This run uses the ASAP7 PDK with modified .lib files. The gates' delay, capacitance and power values were changed, so the results differ from those of the original ASAP7. The other PDK files (.lef, .gds, wire RC) are unchanged.

<file path="src/rtl/cpu_register_bank.sv">
// Register bank with one write port (load/increment/decrement/clear), two
// registered read ports with same-edge write forwarding, and carry/zero flags.
module cpu_register_bank #(
   parameter int WIDTH    = 4,
   parameter int NUM_REGS = 4,
   localparam int AW      = $clog2(NUM_REGS)
) (
   input  logic             clk,
   input  logic             reset,
   input  logic             enable,
   input  logic [1:0]       op,
   input  logic [AW-1:0]    waddr,
   input  logic [WIDTH-1:0] inputD,
   input  logic [AW-1:0]    raddr_a,
   input  logic [AW-1:0]    raddr_b,
   output logic [WIDTH-1:0] outputA,
   output logic [WIDTH-1:0] outputB,
   output logic             carry,
   output logic             zero
);

   typedef enum logic [1:0] {
      OP_LOAD  = 2'b00,
      OP_INC   = 2'b01,
      OP_DEC   = 2'b10,
      OP_CLEAR = 2'b11
   } op_e;

   localparam int NUM_SLOTS = 1 << AW;

   logic [WIDTH-1:0]     regs [NUM_REGS];
   logic [NUM_SLOTS-1:0] addr_ok;
   logic [WIDTH-1:0]     cur_val;
   logic [WIDTH-1:0]     rd_a;
   logic [WIDTH-1:0]     rd_b;
   logic [WIDTH-1:0]     result;
   logic                 result_carry;
   logic                 wr_ok;

   // Address slots beyond NUM_REGS exist only when NUM_REGS is not a power of two.
   for (genvar g = 0; g < NUM_SLOTS; g++) begin : g_addr_ok
      assign addr_ok[g] = (g < NUM_REGS);
   end

   assign wr_ok = enable & addr_ok[waddr];

   // NOTE: every variable driven here gets a default first so no latch is inferred.
   always_comb begin
      cur_val = '0;
      rd_a    = '0;
      rd_b    = '0;
      for (int i = 0; i < NUM_REGS; i++) begin
         if (waddr   == AW'(i)) cur_val = regs[i];
         if (raddr_a == AW'(i)) rd_a    = regs[i];
         if (raddr_b == AW'(i)) rd_b    = regs[i];
      end
   end

   always_comb begin
      result       = cur_val;
      result_carry = 1'b0;
      case (op_e'(op))
         OP_LOAD:  result = inputD;
         OP_INC:   {result_carry, result} = {1'b0, cur_val} + (WIDTH + 1)'(1);
         OP_DEC: begin
            result       = cur_val - WIDTH'(1);
            result_carry = (cur_val == '0);
         end
         OP_CLEAR: result = '0;
         default:  result = cur_val;
      endcase
   end

   // NOTE: the register array is reset too, because a reset must leave every register reading 0.
   always_ff @(posedge clk or negedge reset) begin
      if (!reset) begin
         for (int i = 0; i < NUM_REGS; i++) regs[i] <= '0;
      end else if (wr_ok) begin
         for (int i = 0; i < NUM_REGS; i++) begin
            if (waddr == AW'(i)) regs[i] <= result;
         end
      end
   end

   // NOTE: state uses non-blocking assignments so all flops sample pre-edge values together.
   always_ff @(posedge clk or negedge reset) begin
      if (!reset) begin
         outputA <= '0;
         outputB <= '0;
         carry   <= 1'b0;
         zero    <= 1'b0;
      end else begin
         outputA <= (wr_ok && raddr_a == waddr) ? result : rd_a;
         outputB <= (wr_ok && raddr_b == waddr) ? result : rd_b;
         if (wr_ok) begin
            carry <= result_carry;
            zero  <= (result == '0);
         end
      end
   end

endmodule

</file>
<file path="config.mk">
export PLATFORM = asap7
export DESIGN_NAME = cpu_register_bank
export DESIGN_NICKNAME = d
export VERILOG_FILES = /design/src/rtl/cpu_register_bank.sv
export SDC_FILE = /design/constraint.sdc
export NUM_CORES = 1
export LEC_CHECK = 0
export BUFFER_PORTS_ARGS = -buffer_cell BUFx4_ASAP7_75t_R
export CAP_MARGIN = 20
export CORE_MARGIN = 1
export CORE_UTILIZATION = 55
export CORNER = TC
export DETAILED_ROUTE_END_ITERATION = 10
export PLACE_DENSITY_LB_ADDON = 0.15
export SLEW_MARGIN = 20
export SYNTH_ARGS = -nofsm -noshare
export SYNTH_HDL_FRONTEND = slang
export SYNTH_SLANG_ARGS = --single-unit
export TC_NLDM_LIB_FILES = /design/modified/asap7sc7p5t_AO_RVT_TT_nldm_211120.lib /design/modified/asap7sc7p5t_INVBUF_RVT_TT_nldm_220122.lib /design/modified/asap7sc7p5t_OA_RVT_TT_nldm_211120.lib /design/modified/asap7sc7p5t_SIMPLE_RVT_TT_nldm_211120.lib /design/modified/asap7sc7p5t_SEQ_RVT_TT_nldm_220123.lib
export TNS_END_PERCENT = 1
</file>
<file path="constraint.sdc">
# times in ps, capacitances in fF
create_clock -name clk -period 441 [get_ports clk]
set_input_delay 44.1 -clock clk [delete_from_list [all_inputs] [get_ports clk]]
set_output_delay 44.1 -clock clk [all_outputs]
set_load 10 [all_outputs]
</file>
<file path="asap7_excerpts/config.mk">
# Excerpt of asap7/config.mk
# A value set with ?= is a default, which the design's own settings replace.
export DONT_USE_CELLS          = *x1p*_ASAP7* *xp*_ASAP7*
export DONT_USE_CELLS          += SDF* ICG*
export IO_PLACER_H             ?= M4
export IO_PLACER_V             ?= M5
export PLACE_DENSITY ?= 0.60
export MIN_ROUTING_LAYER       ?= M2
export MIN_CLK_ROUTING_LAYER   ?= M4
export MAX_ROUTING_LAYER       ?= M7
</file>
<file path="asap7_excerpts/tech.lef">
# Excerpt of asap7/lef/asap7_tech_1x_201209.lef
LAYER M2
  TYPE ROUTING ;
  DIRECTION HORIZONTAL ;
  WIDTH 0.018 ;
  PITCH 0.045 0.036 ;
END M2
LAYER M3
  TYPE ROUTING ;
  DIRECTION VERTICAL ;
  PITCH 0.036 ;
  WIDTH 0.018 ;
END M3
LAYER M4
  TYPE ROUTING ;
  DIRECTION HORIZONTAL ;
  PITCH 0.048 ;
  WIDTH 0.024 ;
END M4
LAYER M5
  TYPE ROUTING ;
  DIRECTION VERTICAL ;
  PITCH 0.048 ;
  WIDTH 0.024 ;
END M5
LAYER M6
  TYPE ROUTING ;
  DIRECTION HORIZONTAL ;
  PITCH 0.064 ;
  WIDTH 0.032 ;
END M6
LAYER M7
  TYPE ROUTING ;
  DIRECTION VERTICAL ;
  PITCH 0.064 ;
  WIDTH 0.032 ;
  TYPE ROUTING ;
  DIRECTION VERTICAL ;
END M7
# Excerpt of asap7/lef/asap7sc7p5t_28_R_1x_220121a.lef
SITE asap7sc7p5t
  CLASS CORE ;
  SIZE 0.054 BY 0.270 ;
END asap7sc7p5t
</file>
<file path="asap7_excerpts/setRC.tcl">
# Excerpt of asap7/setRC.tcl
# kohm/um and fF/um, for estimates until the routed wires are extracted.
set_layer_rc -layer M2 -resistance 4.62311E-02 -capacitance 1.84542E-01
set_layer_rc -layer M3 -resistance 3.63251E-02 -capacitance 1.53955E-01
set_layer_rc -layer M4 -resistance 2.03083E-02 -capacitance 1.89434E-01
set_layer_rc -layer M5 -resistance 1.93005E-02 -capacitance 1.71593E-01
set_layer_rc -layer M6 -resistance 1.18619E-02 -capacitance 1.76146E-01
set_layer_rc -layer M7 -resistance 1.25311E-02 -capacitance 1.47030E-01
set_wire_rc -signal -resistance 3.23151E-02 -capacitance 1.73323E-01
set_wire_rc -clock -resistance 5.13971E-02 -capacitance 1.44549E-01
</file>
<file path="asap7_excerpts/modified/cells.lib">
/* Modified .lib (not the original ASAP7 values) */
/* Excerpt of the modified library that the flow read. It holds, for a selection of cell families,
   the type with the most total area after synthesis of run 1. It also covers part of the worst
   setup path after synthesis of run 1. Delay tables are given for some arcs of that path, cut to
   the rows and columns near its slews and loads. Of an arc's conditions, only those that set its
   delay on the path are kept. The other tables are samples, cut to their first index points. Units
   and nominal conditions, the same in each file, are given once. Other cells, attributes and tables
   are omitted. */
/* /design/modified/asap7sc7p5t_AO_RVT_TT_nldm_211120.lib (modified) */
library (asap7sc7p5t_AO_RVT_TT_nldm_211120) {
  delay_model : table_lookup;
  capacitive_load_unit (1,ff);
  leakage_power_unit : "1pW";
  time_unit : "1ps";
  voltage_unit : "1V";
  nom_voltage : 0.7;
  lu_table_template (delay_template_7x7_x1) {
    variable_1 : input_net_transition;
    variable_2 : total_output_net_capacitance;
  }
  cell (AO22x2_ASAP7_75t_R) {
    area : 0.1458;
    pin (Y) {
      direction : output;
      function : "(A1 * A2) + (B1 * B2)";
      timing () {
        related_pin : "B1";
        timing_sense : positive_unate;
        timing_type : combinational;
        when : "(!A1 * A2 * B2)";
        cell_fall (delay_template_7x7_x1) {
          index_1 ("20, 40");
          index_2 ("1.44, 2.88");
          values ( \
            "44.6291, 49.7616", \
            "54.3625, 59.5195" \
          );
        }
      }
    }
    pin (A1) {
      direction : input;
      capacitance : 0.47448;
    }
    pin (A2) {
      direction : input;
      capacitance : 0.519571;
    }
    pin (B1) {
      direction : input;
      capacitance : 0.507881;
    }
    pin (B2) {
      direction : input;
      capacitance : 0.543949;
    }
  }
  cell (AOI21x1_ASAP7_75t_R) {
    area : 0.11664;
    leakage_power () {
      value : 250.109;
    }
    pin (Y) {
      direction : output;
      function : "(!A1 * !B) + (!A2 * !B)";
    }
    pin (A1) {
      direction : input;
      capacitance : 1.03464;
    }
    pin (A2) {
      direction : input;
      capacitance : 0.895859;
    }
    pin (B) {
      direction : input;
      capacitance : 1.05496;
    }
  }
}
/* /design/modified/asap7sc7p5t_INVBUF_RVT_TT_nldm_220122.lib (modified) */
library (asap7sc7p5t_INVBUF_RVT_TT_nldm_211120) {
  lu_table_template (delay_template_7x7_x1) {
    variable_1 : input_net_transition;
    variable_2 : total_output_net_capacitance;
  }
  cell (BUFx2_ASAP7_75t_R) {
    area : 0.0729;
    leakage_power () {
      value : 244.203;
    }
    pin (Y) {
      direction : output;
      function : "A";
    }
    pin (A) {
      direction : input;
      capacitance : 0.577021;
    }
  }
  cell (BUFx6f_ASAP7_75t_R) {
    area : 0.1458;
    pin (Y) {
      direction : output;
      function : "A";
      timing () {
        related_pin : "A";
        timing_sense : positive_unate;
        timing_type : combinational;
        cell_rise (delay_template_7x7_x1) {
          index_1 ("10, 20, 40");
          index_2 ("5.76, 11.52");
          values ( \
            "21.2851, 26.0973", \
            "25.0094, 29.8016", \
            "30.7255, 35.5704" \
          );
        }
      }
    }
    pin (A) {
      direction : input;
      capacitance : 1.2991;
    }
  }
  cell (INVx1_ASAP7_75t_R) {
    area : 0.04374;
    leakage_power () {
      value : 57.8094;
    }
    pin (Y) {
      direction : output;
      function : "!A";
      timing () {
        related_pin : "A";
        timing_sense : negative_unate;
        timing_type : combinational;
        cell_rise (delay_template_7x7_x1) {
          index_1 ("5, 10, 20");
          index_2 ("0.72, 1.44, 2.88");
          values ( \
            "8.91022, 12.6952, 20.0924", \
            "11.2222, 14.9845, 22.3336", \
            "14.9552, 19.6965, 27.3023" \
          );
        }
      }
    }
    pin (A) {
      direction : input;
      capacitance : 0.632327;
    }
  }
}
/* /design/modified/asap7sc7p5t_OA_RVT_TT_nldm_211120.lib (modified) */
library (asap7sc7p5t_OA_RVT_TT_nldm_211120) {
  lu_table_template (delay_template_7x7_x1) {
    variable_1 : input_net_transition;
    variable_2 : total_output_net_capacitance;
  }
  power_lut_template (power_template_7x7_x1) {
    variable_1 : input_transition_time;
    variable_2 : total_output_net_capacitance;
  }
  cell (OA211x2_ASAP7_75t_R) {
    area : 0.11664;
    leakage_power () {
      value : 234.5;
    }
    pin (Y) {
      direction : output;
      function : "(A1 * B * C) + (A2 * B * C)";
      timing () {
        related_pin : "B";
        timing_sense : positive_unate;
        timing_type : combinational;
        when : "(A1 * !A2 * C)";
        cell_rise (delay_template_7x7_x1) {
          index_1 ("10, 20, 40");
          index_2 ("1.44, 2.88, 5.76");
          values ( \
            "30.9756, 35.5318, 43.1464", \
            "33.6065, 38.1605, 45.7677", \
            "38.8027, 43.2728, 50.9233" \
          );
        }
      }
      internal_power () {
        related_pin : "C";
        when : "(!A1 * A2 * B)";
        rise_power (power_template_7x7_x1) {
          index_1 ("5, 10, 20");
          index_2 ("1.44, 2.88, 5.76");
          values ( \
            "0.105822, 0.109298, 0.113739", \
            "0.104713, 0.108267, 0.113014", \
            "0.103924, 0.107205, 0.111666" \
          );
        }
      }
    }
    pin (A1) {
      direction : input;
      capacitance : 0.488092;
    }
    pin (A2) {
      direction : input;
      capacitance : 0.516908;
    }
    pin (B) {
      direction : input;
      capacitance : 0.393812;
    }
    pin (C) {
      direction : input;
      capacitance : 0.404454;
    }
  }
}
/* /design/modified/asap7sc7p5t_SIMPLE_RVT_TT_nldm_211120.lib (modified) */
library (asap7sc7p5t_SIMPLE_RVT_TT_nldm_211120) {
  lu_table_template (delay_template_7x7_x1) {
    variable_1 : input_net_transition;
    variable_2 : total_output_net_capacitance;
  }
  power_lut_template (power_template_7x7_x1) {
    variable_1 : input_transition_time;
    variable_2 : total_output_net_capacitance;
  }
  cell (AND2x2_ASAP7_75t_R) {
    area : 0.08748;
    leakage_power () {
      value : 212.696;
    }
    pin (Y) {
      direction : output;
      function : "(A * B)";
      timing () {
        related_pin : "A";
        timing_sense : positive_unate;
        timing_type : combinational;
        cell_rise (delay_template_7x7_x1) {
          index_1 ("5, 10");
          index_2 ("1.44, 2.88");
          values ( \
            "18.8367, 22.3102", \
            "20.0109, 23.4739" \
          );
        }
      }
    }
    pin (A) {
      direction : input;
      capacitance : 0.647657;
    }
    pin (B) {
      direction : input;
      capacitance : 0.705271;
    }
  }
  cell (NAND2x1_ASAP7_75t_R) {
    area : 0.08748;
    leakage_power () {
      value : 110.395;
    }
    pin (Y) {
      direction : output;
      function : "(!A) + (!B)";
      timing () {
        related_pin : "B";
        timing_sense : negative_unate;
        timing_type : combinational;
        cell_fall (delay_template_7x7_x1) {
          index_1 ("20, 40, 80");
          index_2 ("0.72, 1.44, 2.88");
          values ( \
            "13.9956, 17.9591, 24.3116", \
            "17.6781, 23.1519, 31.7389", \
            "21.8941, 29.3014, 41.1279" \
          );
        }
      }
      internal_power () {
        related_pin : "B";
        rise_power (power_template_7x7_x1) {
          index_1 ("5, 10");
          index_2 ("0.72, 1.44, 2.88");
          values ( \
            "0.133788, 0.13911, 0.14342", \
            "0.128524, 0.132694, 0.137517" \
          );
        }
      }
    }
    pin (A) {
      direction : input;
      capacitance : 0.910968;
    }
    pin (B) {
      direction : input;
      capacitance : 0.911105;
    }
  }
  cell (NOR2x1_ASAP7_75t_R) {
    area : 0.08748;
    leakage_power () {
      value : 75.4978;
    }
    pin (Y) {
      direction : output;
      function : "(!A * !B)";
      timing () {
        related_pin : "A";
        timing_sense : negative_unate;
        timing_type : combinational;
        cell_rise (delay_template_7x7_x1) {
          index_1 ("5, 10");
          index_2 ("0.72, 1.44, 2.88");
          values ( \
            "8.83134, 11.501, 16.7604", \
            "10.2621, 12.9529, 18.2395" \
          );
        }
      }
    }
    pin (A) {
      direction : input;
      capacitance : 1.28174;
    }
    pin (B) {
      direction : input;
      capacitance : 1.30199;
    }
  }
  cell (OR3x1_ASAP7_75t_R) {
    area : 0.08748;
    leakage_power () {
      value : 107.677;
    }
    pin (Y) {
      direction : output;
      function : "(A) + (B) + (C)";
    }
    pin (A) {
      direction : input;
      capacitance : 0.514613;
    }
    pin (B) {
      direction : input;
      capacitance : 0.481164;
    }
    pin (C) {
      direction : input;
      capacitance : 0.481413;
    }
  }
  cell (OR4x1_ASAP7_75t_R) {
    area : 0.10206;
    pin (Y) {
      direction : output;
      function : "(A) + (B) + (C) + (D)";
      timing () {
        related_pin : "D";
        timing_sense : positive_unate;
        timing_type : combinational;
        cell_fall (delay_template_7x7_x1) {
          index_1 ("20, 40");
          index_2 ("0.72, 1.44, 2.88");
          values ( \
            "36.7806, 40.5741, 46.7095", \
            "39.9539, 43.7364, 49.8407" \
          );
        }
      }
    }
    pin (A) {
      direction : input;
      capacitance : 0.518672;
    }
    pin (B) {
      direction : input;
      capacitance : 0.480114;
    }
    pin (C) {
      direction : input;
      capacitance : 0.476566;
    }
    pin (D) {
      direction : input;
      capacitance : 0.493492;
    }
  }
  cell (TIEHIx1_ASAP7_75t_R) {
    area : 0.04374;
    leakage_power () {
      value : 1.03466;
    }
    pin (H) {
      direction : output;
      function : "1";
    }
  }
  cell (XNOR2x2_ASAP7_75t_R) {
    area : 0.16038;
    leakage_power () {
      value : 395.017;
    }
    pin (Y) {
      direction : output;
      function : "(A * B) + (!A * !B)";
      timing () {
        related_pin : "A";
        timing_sense : positive_unate;
        timing_type : combinational;
        when : "B";
        cell_rise (delay_template_7x7_x1) {
          index_1 ("5, 10");
          index_2 ("1.44, 2.88");
          values ( \
            "33.7396, 39.4337", \
            "35.5185, 41.2118" \
          );
        }
      }
    }
    pin (A) {
      direction : input;
      capacitance : 0.914296;
    }
    pin (B) {
      direction : input;
      capacitance : 0.883927;
    }
  }
}
/* /design/modified/asap7sc7p5t_SEQ_RVT_TT_nldm_220123.lib (modified) */
library (asap7sc7p5t_SEQ_RVT_TT_nldm_220123) {
  lu_table_template (delay_template_7x7) {
    variable_1 : input_net_transition;
    variable_2 : total_output_net_capacitance;
  }
  power_lut_template (passive_power_template_7x1) {
    variable_1 : input_transition_time;
  }
  cell (DFFASRHQNx1_ASAP7_75t_R) {
    area : 0.37908;
    leakage_power () {
      value : 444.375;
    }
    pin (QN) {
      direction : output;
      function : "IQN";
      timing () {
        related_pin : "CLK";
        timing_sense : non_unate;
        timing_type : rising_edge;
        cell_rise (delay_template_7x7) {
          index_1 ("5, 10");
          index_2 ("2.88, 5.76");
          values ( \
            "68.9017, 83.8552", \
            "70.7342, 85.6887" \
          );
        }
      }
    }
    pin (CLK) {
      direction : input;
      capacitance : 0.532334;
      internal_power () {
        when : "(!D * !RESETN * !SETN * !QN)";
        rise_power (passive_power_template_7x1) {
          index_1 ("5, 10, 20");
          values ( \
            "0.19492, 0.192799, 0.189236" \
          );
        }
      }
    }
    pin (D) {
      direction : input;
      capacitance : 0.645931;
    }
    pin (RESETN) {
      direction : input;
      capacitance : 0.850758;
    }
    pin (SETN) {
      direction : input;
      capacitance : 1.24137;
    }
    ff (IQN,IQNN) {
      clear : "!SETN";
      clocked_on : "CLK";
      next_state : "!D";
      preset : "!RESETN";
    }
  }
}
</file>
The following results are with the modified .lib, not the original.
* Use of the excerpt's cells after synthesis of run 1
** Instances and area
- DFFASRHQNx1 :: count 26, total area 9.856 sq um
- NAND2x1 :: count 35, total area 3.062 sq um
- OA211x2 :: count 25, total area 2.916 sq um
- INVx1 :: count 32, total area 1.400 sq um
- OR3x1 :: count 15, total area 1.312 sq um
- AND2x2 :: count 11, total area 0.962 sq um
- AOI21x1 :: count 7, total area 0.816 sq um
- XNOR2x2 :: count 4, total area 0.642 sq um
- NOR2x1 :: count 7, total area 0.612 sq um
- BUFx2 :: count 6, total area 0.437 sq um
- BUFx6f :: count 3, total area 0.437 sq um
- AO22x2 :: count 1, total area 0.146 sq um
- OR4x1 :: count 1, total area 0.102 sq um
- TIEHIx1 :: count 1, total area 0.044 sq um
- types not in the excerpt (15) :: count 42, total area 4.651 sq um
- all cells :: count 216, total area 27.396 sq um

* Slew, load and delay along the worst setup path after synthesis of run 1
Ideal clock, no wire load.
** Launch
- Kind :: register -> register
- Clock arrival at the launching flip-flop :: 0.0 ps
** Arc by arc
- DFFASRHQNx1 :: arc CLK->QN, edge in and out rise->rise, slew at the input 0.0 ps, load 3.64 fF, cell delay 71.0 ps, arrival at the output 71.0 ps
- NAND2x1 :: arc B->Y, edge in and out rise->fall, slew at the input 48.4 ps, load 0.39 fF, cell delay 15.8 ps, arrival at the output 86.9 ps
- OA211x2 :: arc B->Y, edge in and out fall->fall, slew at the input 18.8 ps, load 3.40 fF, cell delay 49.4 ps, arrival at the output 136.3 ps
- OR4x1 :: arc D->Y, edge in and out fall->fall, slew at the input 24.4 ps, load 2.28 fF, cell delay 44.9 ps, arrival at the output 181.1 ps
- AO22x2 :: arc B1->Y, edge in and out fall->fall, slew at the input 23.1 ps, load 0.91 fF, cell delay 44.2 ps, arrival at the output 225.4 ps
- NAND2x1 :: arc B->Y, edge in and out fall->rise, slew at the input 14.5 ps, load 0.39 fF, cell delay 13.9 ps, arrival at the output 239.2 ps
- OA211x2 :: arc B->Y, edge in and out rise->rise, slew at the input 16.2 ps, load 1.30 fF, cell delay 32.1 ps, arrival at the output 271.4 ps
- BUFx6f :: arc A->Y, edge in and out rise->rise, slew at the input 15.1 ps, load 6.60 fF, cell delay 23.9 ps, arrival at the output 295.3 ps
- AO32x1 :: arc A1->Y, edge in and out rise->rise, slew at the input 15.9 ps, load 0.68 fF, cell delay 36.9 ps, arrival at the output 332.2 ps
- BUFx3 :: arc A->Y, edge in and out rise->rise, slew at the input 23.7 ps, load 0.65 fF, cell delay 22.6 ps, arrival at the output 354.8 ps
** End of the path
- Data arrival time :: 354.8 ps
- Required time :: 421.2 ps
- Path slack :: 66.4 ps

The following results are with the modified .lib, not the original.
==> results of run 1 <==
-- metal layers --
layer	global-route usage, %	up-vias	share of wire (%)
M2	19.4	1117	38
M5	2.71	0	3.7
M4	1.55	19	7.7
M3	17.2	87	50
M6	0	0	0
M7	0	-	0
M1	-	787	-
-- critical path: cells and delay by family (launching register included) --
kind / cells / cell delay [ps]
AO/OA/AOI/OAI: 5 / 223
XOR/XNOR: 1 / 34
flip-flops: 1 / 93
AND/OR/NAND/NOR: 1 / 31
-- cells by family after synthesis --
| logic type | count (synthesis) | synth area share [%] |
|---|---|---|
| other | 1 | 0.160 |
| XOR/XNOR | 7 | 4.15 |
| flip-flops | 26 | 36.0 |
| AO/OA/AOI/OAI | 63 | 26.3 |
| AND/OR/NAND/NOR | 76 | 24.6 |
| buffers and inverters | 43 | 8.83 |
-- cell type report --
| class | count | area share, % |
|---|---|---|
| Inverter | 33 | 4.57 |
| Tie cell | 26 | 3.56 |
| Clock inverter | 1 | 0.274 |
| Multi-Input combinational cell | 146 | 47.3 |
| Sequential cell | 26 | 30.9 |
| Timing Repair Buffer | 26 | 8.18 |
| Clock buffer | 3 | 0.686 |
| Tap cell | 50 | 4.57 |
-- per-stage QoR --
stage               setup slack (ps)  instances  power [mW]  util (%)  hold WS, ps
floorplan                       66.4        241       0.163         -         21.7
global placement                52.0        306       0.185      66.5         63.7
detailed placement              43.6        306       0.186      66.5         64.1
CTS                             40.8        311       0.218      67.3         2.74
global route                    30.6        311       0.225      67.3        0.793
finish                          41.7        311       0.217      67.3         1.49
-- cells in the final DEF, fill, tap and decap left out, types with 2 or more instances in the layout --
master and instances:
NAND2x1 35, XOR2x2 2, XNOR2x2 4, BUFx2 4, DFFASRHQNx1 26, OA21x2 19, INVx1 32, BUFx4 24
NOR2x1 7, AOI211x1 2, AND2x2 11, AOI21x1 7, AND3x1 5, AO21x1 4, OR3x1 15, TIEHIx1 26
OA211x2 25
-- power by group --
group | switching, mW | internal (mW) | leakage (nW)
logic | 0.0702 | 0.0411 | 23.4
registers | 0.0129 | 0.0598 | 7.24
clock network | 0.0249 | 0.00790 | 0.482
total | 0.108 | 0.109 | 31.2
-- worst min path at each step --
| stage | depth (start not counted) | slack, ps | from | end |
|---|---|---|---|---|
| floorplan | 0 | 22 | reset | carry$_DFFE_PN0P_ |
| global placement | 1 | 64 | reset | outputB[1]$_DFF_PN0_ |
| detailed placement | 1 | 64 | reset | outputB[1]$_DFF_PN0_ |
| CTS | 2 | 3 | reset | outputB[1]$_DFF_PN0_ |
| global route | 2 | 0.8 | reset | outputB[2]$_DFF_PN0_ |
| finish | 2 | 1 | reset | outputB[2]$_DFF_PN0_ |
-- flip-flops by register name (all words and copies together), names as in the netlist --
| register | flops |
|---|---|
| carry | 1 |
| regs | 16 |
| outputB | 4 |
| outputA | 4 |
| zero | 1 |
-- timing repair --
item,CTS,global route
hold buffers,1,0
resized for setup,0,0
endpoints found under the hold margin,26,0
==> impl_metrics.csv, run 1 <==
group,metric,value,unit
outcome,outcome,"finished, final reports clean",
timing,min_period,399,ps
critical_path,arrival,445,ps
floorplanning,die_w,9.06,µm
yosys,syn_area,27.4,µm²
pwr,powerDensity,6800,mW/mm²
routing,m4_length,40,µm
routing,vias,2010,
yosys,postSynth.asyncResetShare,100,%
placed_design,hpwl,411,µm
routing,wl_per_cell,1.67,µm
placed_design,port_buffers,24,
final_layout,nets,277,
yosys,ys_seq_area_share,36.0,%
critical_path,critPathKind,"flop to flop",
clocking,cts-root-buf,"BUFx2",
critical_path,worstPathRequired,487,ps
timing,rsz0062_at_grt,"no",
critical_path,slowest_delay,93,ps
timing,worst_clock_skew,7.63,ps
routing,routed_via_density,6.46,
yosys,syn_inst,216,
floorplanning,num_io_pins,25,
routing,post-route-drc-count,0,
grt,grt_pass1_vias,1771,
run,maxCapViolations,0,
clocking,ctsHtreeMaxLevel,1,
grt,grt_pass1_wl,841,µm
critical_path,reg2reg_depth,7,
timing,tightest_slew,80.2,ps
final_layout,antenna_cells,0,
critical_path,worstSetupEndpointType,"flop",
final_layout,drive_gt1_share,36.4,%
clocking,post-cts-setup-buffer-count,0,
grt,grt-ovfl-total,0,
routing,wl_m3,262,µm
clocking,cts_tree,"built",
final_layout,area_growth,16.4,%
timing,drv_slew,0,
routing,first_pass_iters,4,
final_layout,final_area,31.9,µm²
clocking,clock_path_buffers,2,
clocking,clk_latency,63,ps
yosys,yosys-top-cells-area,"DFFASRHQNx1 36%, NAND2x1 11%, OA211x2 11%",
floorplanning,die_area,82.0,µm²
placed_design,placed_area,31.5,µm²
clocking,clk_pin_slew,60,ps
final_layout,fill_cells,292,
yosys,synth.most_common_cell,"NAND2x1",
floorplanning,initial_utilization,57.8,%
routing,routed_wl,519,µm
timing,setup_tns,0,ps
clocking,clock_sinks,26,
yosys,synth_top_area_cell,"DFFASRHQNx1",
yosys,synth_top_area_share,36.0,%
yosys,synth_warnings,1,
routing,drt-initial-drc-count,29,
timing,period_share,90.5,%
timing,setup_viol,0,
pwr,ir_drop,0.00152,V
yosys,synth_common_cells,"35 x NAND2x1, 32 x INVx1, 26 x DFFASRHQNx1, 25 x OA211x2, 19 x OA21x2",
pwr,leakagePower,31.2,nW
critical_path,worstPathMaxFanout,6,
critical_path,cp-start-kind,"flop",
critical_path,worstReg2RegStart,"regs[1]$_DFFE_PN0P_",
final_layout,seq_area,9.86,µm²
critical_path,path_cells,"NAND2x1 > OA211x2 > OA222x2 > XNOR2x1 > AO22x1 > AO21x1 > OA21x2",
routing,ant_nets,0,
floorplanning,die_h,9.06,µm
critical_path,rr_endpoint,"regs[15]$_DFFE_PN0P_",
critical_path,cpMaxStageDelayCell,"DFFASRHQNx1",
critical_path,r2r_slack,42,ps
grt,grt_max_degree,27,
floorplanning,core.rowCount,25,
yosys,synth_flop_cell,"DFFASRHQNx1",
placed_design,place_congestion,0.519,
yosys,synth_seq_cells,26,
critical_path,startpoint,"regs[1]$_DFFE_PN0P_",
final_layout,multi_input_area,15.1,µm²
critical_path,endpoint,"regs[15]$_DFFE_PN0P_",
yosys,synth_cell_types,29,
floorplanning,coreArea,47.4,µm²
yosys,synth_area_per_cell,0.127,µm²
worst_hold_path,min_path_type,"input port to asynchronous set/reset pin",
grt,track_usage,8.41,%
clocking,numCtsBuffers,3,
routing,wl_m2,196,µm
timing,slew_headroom,74.9,%
timing,final_hold_viol_count,0,
timing,fmax,2500,MHz
Note: power is estimated with default switching activity, not from simulation.
==> run 2: changes to the inputs <==
--- a/config.mk
+++ b/config.mk
@@ -10,6 +10,7 @@
 export CORE_MARGIN = 1
 export CORE_UTILIZATION = 55
 export CORNER = TC
+export CTS_BUF_LIST = BUFx4_ASAP7_75t_R BUFx8_ASAP7_75t_R BUFx16f_ASAP7_75t_R
 export DETAILED_ROUTE_END_ITERATION = 10
 export PLACE_DENSITY_LB_ADDON = 0.15
 export SLEW_MARGIN = 20
The following results are with the modified .lib, not the original.
==> impl_metrics.csv, run 2 (synthesis gave the netlist of run 1 again) <==
group,metric,value,unit
clocking,cts_tree,"built",
final_layout,finalNonFillerCells,311,
floorplanning,initial_utilization,57.8,%
critical_path,worstPathMaxFanout,6,
critical_path,worstSetupEndpointType,"flop",
pwr,ir_drop,0.00162,V
timing,period_share,89.5,%
worst_hold_path,min_path_type,"input port to asynchronous set/reset pin",
grt,grt-ovfl-total,0,
final_layout,top_regs,"regs (16), outputA (4), outputB (4)",
clocking,cts-root-buf,"BUFx4",
final_layout,fill_cells,292,
critical_path,reg2reg_depth,7,
timing,slew_headroom,75.0,%
placed_design,port_buffers,24,
timing,tightest_slew,80.1,ps
routing,drt-initial-drc-count,28,
routing,vias,2009,
grt,grt_max_degree,27,
placed_design,dp_cells,306,
grt,grt_pass1_wl,843,µm
placed_design,place_congestion,0.519,
grt,grt_pass1_vias,1781,
timing,drv_slew,0,
timing,setup_tns,0,ps
timing,worst_clock_skew,4.24,ps
final_layout,nets,277,
placed_design,hpwl,411,µm
clocking,ctsHtreeMaxLevel,1,
final_layout,largest_reg_flops,16,
routing,m4_length,36,µm
grt,track_usage,8.40,%
timing,fmax,2530,MHz
routing,wl_m2,199,µm
pwr,leakagePower,31.4,nW
final_layout,antenna_cells,0,
clocking,numCtsBuffers,3,
floorplanning,coreArea,47.4,µm²
run,maxCapViolations,0,
timing,final_hold_viol_count,0,
final_layout,largest_register,"regs",
pwr,powerDensity,6950,mW/mm²
final_layout,area_growth,16.8,%
critical_path,critPathKind,"flop to flop",
clocking,clock_sinks,26,
routing,routed_wl,518,µm
clocking,cts-resized-gates,0,
final_layout,drive_gt1_share,36.4,%
routing,routed_via_density,6.46,
critical_path,cp-start-kind,"flop",
timing,min_period,395,ps
floorplanning,core.rowCount,25,
final_layout,final_cell_mix,"35 x NAND2x1, 32 x INVx1, 27 x BUFx4, 26 x DFFASRHQNx1, 26 x TIEHIx1",
critical_path,worstPathRequired,489,ps
floorplanning,die_h,9.06,µm
routing,post-route-drc-count,0,
routing,ant_nets,0,
clocking,clk_latency,64,ps
floorplanning,die_w,9.06,µm
timing,rsz0062_at_grt,"no",
routing,first_pass_iters,4,
routing,wl_per_cell,1.67,µm
outcome,outcome,"finished, final reports clean",
routing,wl_m3,263,µm
critical_path,arrival,443,ps
clocking,clk_pin_slew,36,ps
timing,setup_viol,0,
floorplanning,num_io_pins,25,
routing,routed.top_layer,"M5",
final_layout,final_common_cell,"NAND2x1",
floorplanning,die_area,82.0,µm²
final_layout,fin_util,67.5,%
clocking,clock_path_buffers,2,
## run 2: cell types whose count changed in the layout (fill, tap and decap cells not counted)
cell,previous run,this run
BUFx4,24,27
BUFx2,4,1
## run 2: layer usage
layer / GRT usage, % / vias to the layer above
M5: 2.54 / 0
M3: 17.2 / 88
M1: - / 787
M6: 0 / 0
M2: 19.4 / 1115
M7: 0 / -
M4: 1.55 / 19
## run 2: critical path, cell delays in order (launching register included)
cell and delay, ps:
DFFASRHQNx1 88, NAND2x1 31, OA211x2 44, OA222x2 46
XNOR2x1 34, AO22x1 47, AO21x1 52, OA21x2 37
## run 2: area by class of cell
cell class,count,area (µm²),area share (%)
multi-input cells,146,15.1,47.1
inverters,33,1.46,4.56
repair buffers,26,2.61,8.16
clock buffers,3,0.306,0.957
clock inverters,1,0.0875,0.273
tie cells,26,1.14,3.56
flip-flops and latches,26,9.86,30.8
well taps,50,1.46,4.56
## run 2: path summary, 6_finish.rpt
path                                      startpoint              endpoint  slack (ps)
worst max-delay path             regs[1]$_DFFE_PN0P_  regs[11]$_DFFE_PN0P_          46
worst min-delay path                           reset  outputB[0]$_DFF_PN0_           5
worst max register to register   regs[1]$_DFFE_PN0P_  regs[11]$_DFFE_PN0P_          46
worst min register to register  regs[14]$_DFFE_PN0P_  regs[14]$_DFFE_PN0P_          79
max in group asynchronous                      reset   regs[6]$_DFFE_PN0P_         409
min in group clk                              enable     carry$_DFFE_PN0P_          15
## run 2: what timing repair did
item	in CTS	in global routing
setup buffers	0	0
endpoints found under the hold margin	26	0
hold buffers	1	0
## run 2: through the flow
| stage | power [mW] | instance area (µm²) | hold slack, ps | setup slack [ps] |
|---|---|---|---|---|
| 3_3_place_gp | 0.185 | 31.5 | 63.7 | 52.0 |
| 3_5_place_dp | 0.186 | 31.5 | 64.1 | 43.6 |
| 2_1_floorplan | 0.163 | 28.5 | 21.7 | 66.4 |
| 6_report | 0.222 | 32.0 | 5.12 | 46.2 |
| 5_1_grt | 0.230 | 32.0 | 5.16 | 37.4 |
| 4_1_cts | 0.223 | 32.0 | 6.11 | 46.1 |
## run 2: where the power goes
part | switching [mW] | internal, mW
clock | 0.0250 | 0.0130
sequential | 0.0129 | 0.0600
combinational | 0.0703 | 0.0411
==> run 3: changes to the inputs <==
--- a/config.mk
+++ b/config.mk
@@ -5,6 +5,7 @@
 export SDC_FILE = /design/constraint.sdc
 export NUM_CORES = 1
 export LEC_CHECK = 0
+export ABC_AREA = 1
 export BUFFER_PORTS_ARGS = -buffer_cell BUFx4_ASAP7_75t_R
 export CAP_MARGIN = 20
 export CORE_MARGIN = 1
The following results are with the modified .lib, not the original.
==> impl_metrics.csv, run 3 <==
group,metric,value,unit
floorplanning,core.rowCount,26,
timing,fmax,2840,MHz
worst_hold_path,min_path_type,"input port to asynchronous set/reset pin",
clocking,clk_latency,63,ps
placed_design,place_congestion,0.498,
critical_path,worstPathMaxFanout,6,
clocking,clock_path_buffers,2,
yosys,synth_cell_types,29,
critical_path,arrival,395,ps
clocking,cts_tree,"built",
yosys,synth_common_cells,"38 x INVx1, 26 x DFFASRHQNx1, 25 x NAND2x1, 24 x OAI21x1, 19 x NOR2x1",
clocking,clk_pin_slew,34,ps
pwr,leakagePower,32.3,nW
routing,wl_per_cell,1.54,µm
critical_path,worstSetupEndpointType,"flop",
yosys,synthAdderAreaFrac,0,%
final_layout,finalNonFillerCells,326,
critical_path,startpoint,"regs[10]$_DFFE_PN0P_",
routing,post-route-drc-count,0,
routing,m4_length,39,µm
floorplanning,num_io_pins,25,
final_layout,drive_gt1_share,23.4,%
floorplanning,coreArea,49.7,µm²
pwr,ir_drop,0.00165,V
timing,drv_slew,0,
final_layout,final_common_cell,"INVx1",
yosys,syn_inst,227,
clocking,clock_sinks,26,
routing,first_pass_iters,2,
routing,routed_wl,501,µm
placed_design,hpwl,419,µm
clocking,cts-root-buf,"BUFx4",
routing,wl_m2,178,µm
floorplanning,die_w,9.14,µm
timing,tightest_slew,84.4,ps
yosys,synth_flop_cell,"DFFASRHQNx1",
grt,grt-ovfl-total,0,
yosys,synth_warnings,1,
critical_path,worstPathRequired,484,ps
timing,slew_headroom,73.6,%
final_layout,nets,290,
yosys,synthSimpleGateAreaFrac,28.0,%
yosys,postSynth.asyncResetShare,100,%
routing,drt-initial-drc-count,48,
critical_path,cp-start-kind,"flop",
yosys,synth.most_common_cell,"INVx1",
routing,routed_via_density,6.17,
routing,ant_nets,0,
yosys,synth_top_area_share,35.2,%
timing,rsz0062_at_grt,"no",
final_layout,largest_register,"regs",
final_layout,antenna_cells,0,
timing,worst_clock_skew,4.14,ps
placed_design,dp_cells,321,
outcome,outcome,"finished, final reports clean",
yosys,synth_area_per_cell,0.124,µm²
critical_path,reg2reg_depth,9,
yosys,synth_xor_area_share,2.29,%
final_layout,largest_reg_flops,16,
yosys,yosys-top-cells-area,"DFFASRHQNx1 35%, OAI21x1 10%, NAND2x1 7.8%",
routing,vias,2010,
pwr,powerDensity,6840,mW/mm²
grt,track_usage,7.59,%
yosys,syn_area,28.0,µm²
routing,wl_m3,269,µm
yosys,ys_seq_area_share,35.2,%
timing,min_period,353,ps
run,maxCapViolations,0,
final_layout,final_cell_mix,"38 x INVx1, 27 x BUFx4, 26 x DFFASRHQNx1, 26 x TIEHIx1, 25 x NAND2x1",
critical_path,r2r_slack,88,ps
yosys,synth_top_area_cell,"DFFASRHQNx1",
critical_path,rr_endpoint,"regs[7]$_DFFE_PN0P_",
floorplanning,die_h,9.14,µm
clocking,post-cts-setup-buffer-count,0,
clocking,ctsHtreeMaxLevel,1,
placed_design,port_buffers,24,
final_layout,top_regs,"regs (16), outputA (4), outputB (4)",
timing,setup_tns,0,ps
critical_path,endpoint,"regs[7]$_DFFE_PN0P_",
yosys,synth_seq_cells,26,
yosys,synth_compound_area_share,25.3,%
floorplanning,die_area,83.5,µm²
timing,period_share,80.0,%
critical_path,worstReg2RegStart,"regs[10]$_DFFE_PN0P_",
timing,setup_viol,0,
critical_path,critPathKind,"flop to flop",
final_layout,area_growth,17.7,%
floorplanning,initial_utilization,56.5,%
grt,grt_pass1_vias,1834,
grt,grt_pass1_wl,828,µm
clocking,numCtsBuffers,3,
yosys,synth_comb_area_leader,"simple AND/OR/NAND/NOR gates",
grt,grt_max_degree,27,
timing,final_hold_viol_count,0,
-- run 3: cell count changes in the layout (fill, tap and decap cells not counted), moves of 3 or more --
cell     change
INVx1        +6
OAI21x1     +23
OA21x2       -7
AO21x1       +8
NAND2x1     -10
XNOR2x2      -3
OAI22x1      +4
NOR2x1      +12
OA211x2     -24
AOI21x1      -6
AND2x2       -4
-- run 3: logic make-up (layout without fill, tap and decap cells) --
family	count (synthesis)	count (layout)
XOR/XNOR	4	4
AO/OA/AOI/OAI	62	62
buffers and inverters	49	71
AND/OR/NAND/NOR	85	85
other	1	26
flip-flops	26	26
-- run 3: power by group --
part | leakage [nW] | switching [mW] | internal (mW) | total (mW)
registers | 6.90 | 0.0146 | 0.0574 | 0.0720
clock network | 1.07 | 0.0230 | 0.0192 | 0.0423
logic | 24.3 | 0.0748 | 0.0365 | 0.111
total | 32.3 | 0.112 | 0.113 | 0.226
-- run 3: how the worst min path moves through the flow --
stage | from | endpoint | slack (ps) | depth (start not counted)
4_1_cts | reset | outputA[1]$_DFF_PN0_ | 8 | 2
3_3_place_gp | reset | outputA[1]$_DFF_PN0_ | 63 | 1
6_report | reset | outputA[1]$_DFF_PN0_ | 6 | 2
5_1_grt | reset | regs[8]$_DFFE_PN0P_ | 9 | 2
2_1_floorplan | reset | carry$_DFFE_PN0P_ | 22 | 0
3_5_place_dp | reset | outputA[1]$_DFF_PN0_ | 64 | 1
-- run 3: area by class of cell --
class                   count  area, µm²
multi-input cells         151       15.6
repair buffers             26       2.61
well taps                  52       1.52
clock buffers               4      0.481
inverters                  41       1.84
fillers                   281       16.7
flip-flops and latches     26       9.86
tie cells                  26       1.14
-- run 3: per-stage QoR --
step | power [mW] | hold slack [ps] | utilization (%) | area (µm²) | setup WS (ps)
detailed placement | 0.185 | 63.6 | 65.4 | 32.5 | 63.2
global placement | 0.183 | 63.1 | 65.4 | 32.5 | 68.1
floorplan | 0.160 | 21.7 | - | 29.1 | 112
finish | 0.226 | 5.57 | 66.5 | 33.0 | 88.4
CTS | 0.226 | 7.91 | 66.5 | 33.0 | 90.0
global route | 0.233 | 8.87 | 66.5 | 33.0 | 75.4
-- run 3: worst max-delay path, cell delays in order (launching register included) --
cell and delay (ps):
DFFASRHQNx1 81, INVx1 26, NAND2x1 26, OAI21x1 18, OAI21x1 33, AND3x1 44, AND3x1 37, NOR2x1 16
AND2x2 33, OAI21x1 17
-- run 3: per-layer routing --
metal	share of wire [%]	track usage [%]	vias to the layer above
M4	7.8	1.44	15
M7	0	0	-
M2	36	16.1	1077
M6	0	0	0
M5	2.6	2.15	0
M1	-	-	804
M3	54	16.7	114
-- run 3: repair_timing --
action,in CTS,in global routing
hold buffers,1,0
gates resized for setup,0,0
endpoints found under the hold margin,26,0
